File: src/rtl/score_keeper_multi.sv
// Round-win score keeper for N_PLAYERS players: edge-detected add/sub, match end at WIN_SCORE, then freeze.
// Optional active-low 7-segment output per player when SCORE_KEEPER_HEX_EN is defined.
module score_keeper_multi #(
  parameter int N_PLAYERS = 2,
  parameter int WIDTH     = 3,
  parameter int WIN_SCORE = 7,
  localparam int WL       = (N_PLAYERS > 2) ? $clog2(N_PLAYERS) : 1
) (
  input  logic                       clk,
  input  logic                       Reset,
  input  logic [N_PLAYERS-1:0]       add,
  input  logic [N_PLAYERS-1:0]       sub,
  output logic [N_PLAYERS*WIDTH-1:0] scores,
  output logic [N_PLAYERS-1:0]       point_pulse,
  output logic                       game_over,
  output logic [WL-1:0]              winner
`ifdef SCORE_KEEPER_HEX_EN
  ,
  output logic [N_PLAYERS*7-1:0]     hex
`endif
);

  localparam logic [WIDTH-1:0] WIN = WIDTH'(WIN_SCORE);

  typedef enum logic {PLAY, OVER} state_t;
  state_t state;

  logic [N_PLAYERS-1:0]       add_prev, sub_prev;
  logic [N_PLAYERS-1:0]       add_rise, sub_rise;
  logic [N_PLAYERS-1:0]       inc;
  logic [N_PLAYERS*WIDTH-1:0] nxt;
  logic                       any_win;
  logic [WL-1:0]              win_idx;

  always_comb begin
    add_rise = add & ~add_prev;
    sub_rise = sub & ~sub_prev;
    nxt      = scores;
    inc      = '0;
    any_win  = 1'b0;
    win_idx  = '0;
    for (int i = 0; i < N_PLAYERS; i++) begin
      if (add_rise[i] && !sub_rise[i] && scores[i*WIDTH +: WIDTH] != WIN) begin
        nxt[i*WIDTH +: WIDTH] = scores[i*WIDTH +: WIDTH] + WIDTH'(1);
        inc[i] = 1'b1;
      end else if (sub_rise[i] && !add_rise[i] && scores[i*WIDTH +: WIDTH] != '0) begin
        nxt[i*WIDTH +: WIDTH] = scores[i*WIDTH +: WIDTH] - WIDTH'(1);
      end
    end
    // Scan downwards so the lowest-indexed simultaneous winner is kept.
    for (int i = N_PLAYERS - 1; i >= 0; i--) begin
      if (nxt[i*WIDTH +: WIDTH] == WIN) begin
        any_win = 1'b1;
        win_idx = WL'(i);
      end
    end
  end

`ifdef SCORE_KEEPER_HEX_EN
  function automatic logic [6:0] seg7(input logic [WIDTH-1:0] v);
    case (int'(v))
      0:       seg7 = 7'b1000000;
      1:       seg7 = 7'b1111001;
      2:       seg7 = 7'b0100100;
      3:       seg7 = 7'b0110000;
      4:       seg7 = 7'b0011001;
      5:       seg7 = 7'b0010010;
      6:       seg7 = 7'b0000010;
      7:       seg7 = 7'b1111000;
      8:       seg7 = 7'b0000000;
      9:       seg7 = 7'b0010000;
      default: seg7 = 7'b0000110;
    endcase
  endfunction
`endif

  always_ff @(posedge clk) begin
    if (Reset) begin
      state       <= PLAY;
      scores      <= '0;
      point_pulse <= '0;
      game_over   <= 1'b0;
      winner      <= '0;
      // History of all-ones stops a request held through reset from counting.
      add_prev    <= '1;
      sub_prev    <= '1;
`ifdef SCORE_KEEPER_HEX_EN
      hex         <= {N_PLAYERS{7'b1000000}};
`endif
    end else begin
      add_prev <= add;
      sub_prev <= sub;
      case (state)
        PLAY: begin
          scores      <= nxt;
          point_pulse <= inc;
`ifdef SCORE_KEEPER_HEX_EN
          for (int i = 0; i < N_PLAYERS; i++)
            hex[i*7 +: 7] <= seg7(nxt[i*WIDTH +: WIDTH]);
`endif
          if (any_win) begin
            state     <= OVER;
            game_over <= 1'b1;
            winner    <= win_idx;
          end
        end
        default: begin
          point_pulse <= '0;
        end
      endcase
    end
  end

endmodule
File: config.mk
export PLATFORM = ihp-sg13g2
export DESIGN_NAME = score_keeper_multi
export DESIGN_NICKNAME = d
export VERILOG_FILES = /design/src/rtl/score_keeper_multi.sv
export SDC_FILE = /design/constraint.sdc
export NUM_CORES = 1
export LEC_CHECK = 0
export ABC_AREA = 1
export CAP_MARGIN = 20
export CORE_AREA = 22 22 85 88
export DETAILED_ROUTE_END_ITERATION = 10
export DIE_AREA = 0 0 107 110
export DONT_BUFFER_PORTS = 1
export GPL_ROUTABILITY_DRIVEN = 0
export GPL_TIMING_DRIVEN = 0
export PLACE_DENSITY_LB_ADDON = 0.1
export SETUP_SLACK_MARGIN = 0.4
export SYNTH_ARGS = -nofsm -noshare
export SYNTH_HDL_FRONTEND = slang
export SYNTH_SLANG_ARGS = --single-unit
File: constraint.sdc
create_clock -name clk -period 1.11 [get_ports clk]
set_input_delay 0.1665 -clock clk [delete_from_list [all_inputs] [get_ports clk]]
set_output_delay 0.1665 -clock clk [all_outputs]
set_load 0.1 [all_outputs]
==> results of run 1 <==
worst paths after layout:
kind	slack, ps	cells past startpoint	to	startpoint
worst max-delay path	-110	9	game_over	scores[0]
worst min-delay path	30	1	state	Reset
worst max register to register	-110	9	game_over	scores[0]
worst min register to register	310	1	point_pulse[0]	state
critical path, cell delays in order, from the launching register on:
cell	delay [ps]
dfrbpq_2	380
nor2_2	110
buf_1	90
nand3_1	40
nor2b_2	120
nor2b_2	130
nand3_1	100
nand2_1	50
nor2b_1	40
nor2b_2	40
cells in the mapped netlist, types with 2 or more instances:
master / n / area share, %
a21oi_1: 12 / 7.2
nand2_2: 5 / 3.6
buf_1: 2 / 0.96
nor2_1: 5 / 2.4
nor2_2: 4 / 2.9
inv_2: 2 / 0.96
nand2b_1: 4 / 2.4
nand2_1: 18 / 8.7
o21ai_1: 7 / 4.2
nor2b_2: 3 / 2.5
inv_4: 2 / 1.4
dfrbpq_1: 15 / 49
nand3_1: 9 / 5.4
inv_1: 13 / 4.7
nor3_1: 3 / 1.8
registers in the layout (all words and copies together) (netlist names):
name         flops
add_prev         2
game_over        1
point_pulse      2
scores           6
state            1
sub_prev         2
winner           1
report_power, final:
| part | switching (mW) | internal [mW] |
|---|---|---|
| clock network | 0.128 | 0.112 |
| registers | 0.0655 | 0.747 |
| logic | 0.0662 | 0.0435 |
| total | 0.259 | 0.903 |
metrics by stage:
step                setup TNS (ps)  power [mW]  setup WS [ps]  cells
global placement              -103       0.909          -75.2    121
global route                  -731        1.21           -207    141
CTS                           -285        1.16          -93.7    135
detailed placement            -218       0.912           -125    123
finish                        -353        1.16           -110    141
floorplan                        0       0.891           32.2    121
layer usage:
layer   part of all wire [%]  track usage [%]  up-vias
Metal5                     0                0        -
Metal4                  0.99                0        0
Metal3                    45             5.92        8
Metal2                    54             8.95      323
Metal1                     -                -      400
kinds of logic after synthesis:
group / count (synthesis) / synth area share, %
buffers and inverters: 19 / 8.06
xor gates and xnor gates: 1 / 0.963
AOI/OAI and AO/OA: 19 / 11.4
DFF: 15 / 48.7
and+or+nand+nor: 52 / 30.3
other: 1 / 0.481
final cells by class:
class	instances	area share (%)
Clock buffer	7	3.23
Multi-Input combinational cell	72	38.0
Timing Repair Buffer	12	5.18
Tie cell	15	5.87
Clock inverter	1	0.293
Buffer	2	0.782
Inverter	17	6.16
Sequential cell	15	40.5
repair_timing:
action                                 CTS  global route
setup buffers                            4             6
resized for setup                       10             6
endpoints found under the hold margin    0             0
setup endpoints to repair               21            18
pin swaps                                4             5
==> impl_metrics.toml, run 1 <==
[layout]
final_common_cell = "tiehi"
antenna_cells = 0
register_area_sq_um = 751
final_cell_area_sq_um = 1860
post-route-util_pct = 45.9
drive_gt1_share_pct = 34.8
nets = 146
fill_cells = 267
final_cell_mix = "tiehi, buf_1, nand2_1"
syn2layout_area_growth_pct = 23.1
multi_input_area_sq_um = 706

[timing]
slew_viol_final = 0
period_needed_ps = 1220
fmax_ghz = 0.820
final_hold_viol_count = 0
setup_viol = 4
worst_hold_slack_ps = 29.3
fin_crit_sh_pct = 110
relSlewSlack_pct = 82.8
rsz0062_at_grt = "yes"
fin_ws_ps = -110
drv_fanout = 0
skew_ps = 11.0
max_slew.worst_pin.slew_ps = 431

[job]
maxCapViolCount = 0

[route]
wl_metal2_mm = 1.49
firstDrtPassIters = 4
antenna_left = 0
totalWireLength_mm = 2.73
drt_iter0_markers = 9
drc = 0
metal3WireLength_mm = 1.22
vias = 731
viasPerCell = 5.18
wl_metal4_um = 27
wl_per_cell_um = 19.4

[synthesis]
synth-seq-cells = 15
seq_area_frac_synth_pct = 48.7
yosys_most_used_dff = "dfrbpq_1"
synth_cell_types = 18
postSynthAreaPerCell_sq_um = 14.1
post_synth_instance_area_sq_um = 1510
synthCells = 107
ys_warn_count = 1

[clock_network]
cts.sinks = 15
insertion_delay_ps = 190
cts.path.max_buffers = 2
cts_tree = "done"
numCtsBuffers = 5
cts_hold_buf = 0
clk_root_buffer_cell = "buf_2"
path_clk_slew_ps = 60
htreeDepth = 2

[floorplan]
start_util_pct = 37.3
core_region_area_sq_um = 4040
die_w_um = 107
die-area_sq_um = 11800
fp-row-count = 17
tapCellCount = 0
io_pins = 16
fp.dieH_um = 110

[global_route]
grt_use_total_pct = 3.64
grt_pass1_wl_mm = 4.49
grt_pass1_vias = 744
grt.overflow.total = 0
grt_max_degree = 9
antenna_found_initial = 0

[critical_path]
critPathRequiredTime_ps = 1190
path_max_fanout = 7
start_kind = "flip-flop"
endpoint_kind = "flip-flop"
critPathKind = "reg2reg"
arrival_ps = 1300

[worst_hold_path]
min_path_type = "in2reg"

[run_status]
violations = "setup timing"
outcome = "complete, but fails checks"

[placed_design]
io_buffers = 0
dp.final_hpwl_mm = 2.04
post_dp_cell_area_sq_um = 1660

[power_and_ir_drop]
powerDensity_nw_per_um2 = 626
irDropWorstVdd_mv = 3.51
p_leak_nw = 141
(Power assumes the default switching activity.)
==> run 2, diff against run 1 <==
==> constraint.sdc (replaced) <==
create_clock -name clk -period 1.28 [get_ports clk]
set_input_delay 0.192 -clock clk [delete_from_list [all_inputs] [get_ports clk]]
set_output_delay 0.192 -clock clk [all_outputs]
set_load 0.1 [all_outputs]
==> run 2 against run 1 <==
The flow now finishes without violations. First-iteration DRC count grew to 3.8 times the previous value. Sequential power shrank 13%. Count of clock-buffer cells in the layout shrank 1. Wire length shrank 1.5%. Critical path depth is the same. Non-clock buffer count shrank 6. Clock power shrank 15%. Maximum frequency shrank 0.94%. Combinational power shrank 18%. Critical path type unchanged. Largest cell class unchanged. Highest routed layer unchanged.
==> impl_metrics.toml, run 2 (same netlist as run 1, synthesis figures left out) <==
[route]
antenna_left = 0
wl_metal4_um = 7
drc = 0
metal3WireLength_mm = 1.10
firstDrtPassIters = 4
vias = 690
wl_metal2_mm = 1.58
drt_iter0_markers = 34
totalWireLength_mm = 2.69
wl_per_cell_um = 20.1
viasPerCell = 5.15
top_layer = "Metal4"

[layout]
final_cell_area_sq_um = 1810
regMostFlops = "scores"
register_area_sq_um = 748
antenna_cells = 0
final_common_cell = "tiehi"
drive_gt1_share_pct = 38.8
nets = 140
fill_cells = 265
largest_reg_flops = 6
syn2layout_area_growth_pct = 20.0
multi_input_area_sq_um = 713
final_cell_mix = "tiehi, nand2_1, nand2_2"

[floorplan]
tapCellCount = 0
fp-row-count = 17
die_w_um = 107
die-area_sq_um = 11800
io_pins = 16
start_util_pct = 37.3
fp.dieH_um = 110
core_region_area_sq_um = 4040

[timing]
max_slew.worst_pin.slew_ps = 432
setup_viol = 0
fmax_ghz = 0.812
slew_viol_final = 0
rsz0062_at_grt = "yes"
relSlewSlack_pct = 82.8
period_needed_ps = 1230
drv_fanout = 0
fin_ws_ps = 48.4
final_hold_viol_count = 0
fin_crit_sh_pct = 96.2
skew_ps = 13.0

[power_and_ir_drop]
p_int_mw = 0.771
combPwrFrac_pct = 9.0
powerDensity_nw_per_um2 = 551
p_seq_share_pct = 70.6
p_clk_share_pct = 20.3
p_leak_nw = 144
switchingPower_mw = 0.226
swShare_pct = 22.6
irDropWorstVdd_mv = 3.58

[critical_path]
critical_path.cell_chain = "nand3_1 > buf_1 > nand2_2 > nand3_1 > nand2_1 > nor2_2 > nand3_1 > nor2b_1 > nor2b_2"
start_kind = "flip-flop"
worst_path_most_repeated_cell = "nand3_1"
critPathRequiredTime_ps = 1360
path_max_fanout = 8
cp_slowest_cell = "dfrbpq_2"
endpoint_kind = "flip-flop"
arrival_ps = 1310
critPathKind = "reg2reg"
cpPeakStageDelay_ps = 380

[clock_network]
cts_tree = "done"
cts.sinks = 15
cts.path.max_buffers = 2
htreeDepth = 2
path_clk_slew_ps = 60
insertion_delay_ps = 190
numCtsBuffers = 5
clk_root_buffer_cell = "buf_2"

[global_route]
grt_pass1_vias = 697
antenna_found_initial = 0
grt_max_degree = 9
grt_pass1_wl_mm = 4.25
grt_use_total_pct = 3.45
grt.overflow.total = 0

[job]
maxCapViolCount = 0

[placed_design]
preCtsSetupSlack_ps = 77.4
io_buffers = 0
dp.final_hpwl_mm = 1.99
post_dp_cell_area_sq_um = 1650

[worst_hold_path]
min_path_type = "in2reg"

[run_status]
outcome = "finished, final reports clean"
## run 2: cell count changes in the layout (fill, tap and decap cells not counted)
cell,previous run,this run
buf_1,14,6
buf_2,6,8
buf_4,1,0
dfrbpq_1,6,8
dfrbpq_2,9,7
inv_1,10,8
inv_2,6,8
nor2_1,4,2
nor2_2,5,7
## run 2: final timing paths
path	to	cells past startpoint	start	slack, ps
setup reg to reg	game_over	9	scores[3]	50
setup / recovery	game_over	9	scores[3]	50
hold / removal	state	1	Reset	50
hold reg to reg	point_pulse[1]	1	state	310
## run 2: layout make-up
cell class / instances / area share [%]
sequential: 15 / 41.3
multi-input combinational: 72 / 39.4
inverter: 17 / 6.52
tie: 15 / 6.02
clock buffer: 6 / 2.91
timing repair buffer: 6 / 2.71
buffer: 2 / 0.802
clock inverter: 1 / 0.301
## run 2: power groups by stage
| stage | Sequential (mW) | Clock (mW) | Combinational, mW |
|---|---|---|---|
| global placement | 0.713 | 0 | 0.0732 |
| global route | 0.705 | 0.232 | 0.102 |
| CTS | 0.704 | 0.214 | 0.0793 |
| floorplan | 0.708 | 0 | 0.0636 |
| finish | 0.704 | 0.203 | 0.0899 |
| detailed placement | 0.714 | 0 | 0.0757 |
## run 2: critical path: cells and delay by family, from the launching register on
| kind | cells | cell delay, ps |
|---|---|---|
| flops | 1 | 380 |
| simple gates | 8 | 640 |
| buf+inv | 1 | 110 |
## run 2: layer usage
layer / track usage (%) / up-vias
Metal1: - / 387
Metal2: 9.07 / 299
Metal3: 5.16 / 4
Metal4: 0 / 0
Metal5: 0 / -
## run 2: timing repair
action                     4_1_cts  5_1_grt
hold buffers                     0        0
setup endpoints to repair        9       12
cloned                           0        0
pin swaps                        4        3
resized for setup                5       15
setup buffers                    1        3
## run 2: metrics by stage
| step | total power, mW | cells | setup TNS (ps) | util [%] | hold WS (ps) |
|---|---|---|---|---|---|
| 2_1_floorplan | 0.772 | 121 | 0 | - | 245 |
| 3_5_place_dp | 0.790 | 123 | 0 | 40.8 | 252 |
| 4_1_cts | 0.997 | 131 | 0 | 42.9 | 43.6 |
| 5_1_grt | 1.04 | 134 | -61.4 | 44.8 | 32.1 |
| 3_3_place_gp | 0.787 | 121 | 0 | 40.5 | 249 |
| 6_report | 0.997 | 134 | 0 | 44.8 | 50.8 |
==> run 3, diff against run 2 <==
==> constraint.sdc (replaced) <==
create_clock -name clk -period 1.3 [get_ports clk]
set_input_delay 0.065 -clock clk [delete_from_list [all_inputs] [get_ports clk]]
set_output_delay 0.065 -clock clk [all_outputs]
set_load 0.1 [all_outputs]
==> run 3 against run 2 <==
Final cell count up 3.0%. Clock skew increased by 1.6 ps. Register-to-register slack gained 40 ps. Wire length decreased by 2.1%. Sequential power is 2% lower. Count of clock-buffer cells in the layout unchanged. Via count up 1.6%. Maximum frequency increased by 1.6%. Cell area up 2.4%. Largest cell class unchanged.
==> impl_metrics.toml, run 3 (same netlist as run 1, synthesis figures left out) <==
[layout]
post-route-util_pct = 45.8
register_area_sq_um = 746
nets = 144
drive_gt1_share_pct = 31.2
fill_cells = 262
antenna_cells = 0
final_common_cell = "tiehi"
regMostFlops = "scores"
finalNonFillerCells = 138
final_cell_area_sq_um = 1850
multi_input_area_sq_um = 691
final_cell_mix = "tiehi, nand2_1, inv_1, nand2_2"
largest_reg_flops = 6
syn2layout_area_growth_pct = 22.9

[floorplan]
io_pins = 16
start_util_pct = 37.3
die_w_um = 107
die-area_sq_um = 11800
fp.dieH_um = 110
fp-row-count = 17
core_region_area_sq_um = 4040
tapCellCount = 0

[route]
totalWireLength_mm = 2.63
wl_metal2_mm = 1.53
top_layer = "Metal4"
drt_iter0_markers = 50
metal3WireLength_mm = 1.09
drc = 0
firstDrtPassIters = 4
wl_metal4_um = 13
antenna_left = 0
viasPerCell = 5.08
wl_per_cell_um = 19.1
vias = 701

[critical_path]
critPathKind = "reg2reg"
critPathRequiredTime_ps = 1380
cp_slowest_cell = "dfrbpq_2"
endpoint_kind = "flip-flop"
arrival_ps = 1290
start_kind = "flip-flop"
worst_path_most_repeated_cell = "nand3_1"
path_max_fanout = 8
cp_num_buf_inv = 1
critical_path.cell_chain = "nand3_1 > buf_1 > nand2_2 > nand3_1 > nand2_1 > nor2_1 > nand3_1 > nor2b_1 > nor2b_2"
worst_path_dominant_cell_family = "simple AND/OR/NAND/NOR gates"
cpPeakStageDelay_ps = 390

[timing]
fmax_ghz = 0.825
fin_crit_sh_pct = 93.2
skew_ps = 14.7
slew_viol_final = 0
drv_fanout = 0
fin_ws_ps = 88.1
period_needed_ps = 1210
final_hold_viol_count = 0
max_slew.worst_pin.slew_ps = 434
rsz0062_at_grt = "yes"
setup_viol = 0
relSlewSlack_pct = 82.7

[placed_design]
placed_cells_incl_taps = 123
io_buffers = 0
dp.final_hpwl_mm = 1.99
post_dp_cell_area_sq_um = 1650
preCtsSetupSlack_ps = 97.4

[clock_network]
insertion_delay_ps = 190
htreeDepth = 2
cts.path.max_buffers = 2
path_clk_slew_ps = 60
cts_tree = "done"
numCtsBuffers = 5
clk_root_buffer_cell = "buf_2"
cts.sinks = 15

[global_route]
grt_use_total_pct = 3.50
grt_pass1_vias = 718
grt_pass1_wl_mm = 4.33
grt.overflow.total = 0
antenna_found_initial = 0
grt_max_degree = 9

[job]
maxCapViolCount = 0

[power_and_ir_drop]
irDropWorstVdd_mv = 3.51
p_leak_nw = 142
powerDensity_nw_per_um2 = 531

[worst_hold_path]
min_path_type = "in2reg"

[run_status]
outcome = "finished, final reports clean"
-- run 3: changes by cell type in the layout (fill, tap and decap cells not counted), sizes merged --
cell and delta:
buf -1, dlygate4sd3 +5
-- run 3: metrics by stage --
| step | hold WS (ps) | power (mW) | setup TNS (ps) |
|---|---|---|---|
| 4_1_cts | 5.16 | 0.991 | 0 |
| 3_5_place_dp | 125 | 0.777 | 0 |
| 3_3_place_gp | 122 | 0.774 | 0 |
| 5_1_grt | 10.0 | 1.03 | -15.0 |
| 2_1_floorplan | 118 | 0.760 | 0 |
| 6_report | 15.4 | 0.983 | 0 |
-- run 3: tightest hold or removal path: stages --
cell and delay, ps:
inv_1 40, nand2_1 40, a21oi_1 30
-- run 3: layout make-up --
type,instances,share of cell area [%]
buffer,2,0.784
clock buffer,6,2.84
clock inverter,1,0.294
inverter,17,6.17
multi-input combinational,72,37.3
sequential,15,40.3
tie,15,5.88
timing repair buffer,10,6.46
-- run 3: routing by layer --
metal   vias to the layer above  track usage (%)
Metal1                      393                -
Metal2                      302             9.19
Metal3                        6             5.25
Metal4                        0                0
Metal5                        -                0
-- run 3: final timing paths --
check                                from        endpoint  slack, ps  depth (start not counted)
worst max register to register  scores[3]       game_over         90                          9
worst min register to register      state  point_pulse[1]        300                          1
worst max-delay path            scores[3]       game_over         90                          9
worst min-delay path                Reset          winner         20                          3
-- run 3: repair_timing --
item,in CTS,in global routing
setup buffers,1,2
hold buffers,5,0
endpoints found under the setup margin,8,10
endpoints found under the hold margin,7,0
pin swaps,4,4
resized for setup,4,7
-- run 3: power breakdown --
group	internal (mW)	total (mW)	switching (mW)
Sequential	0.637	0.693	0.0560
Clock	0.0870	0.199	0.111
Combinational	0.0406	0.0918	0.0511
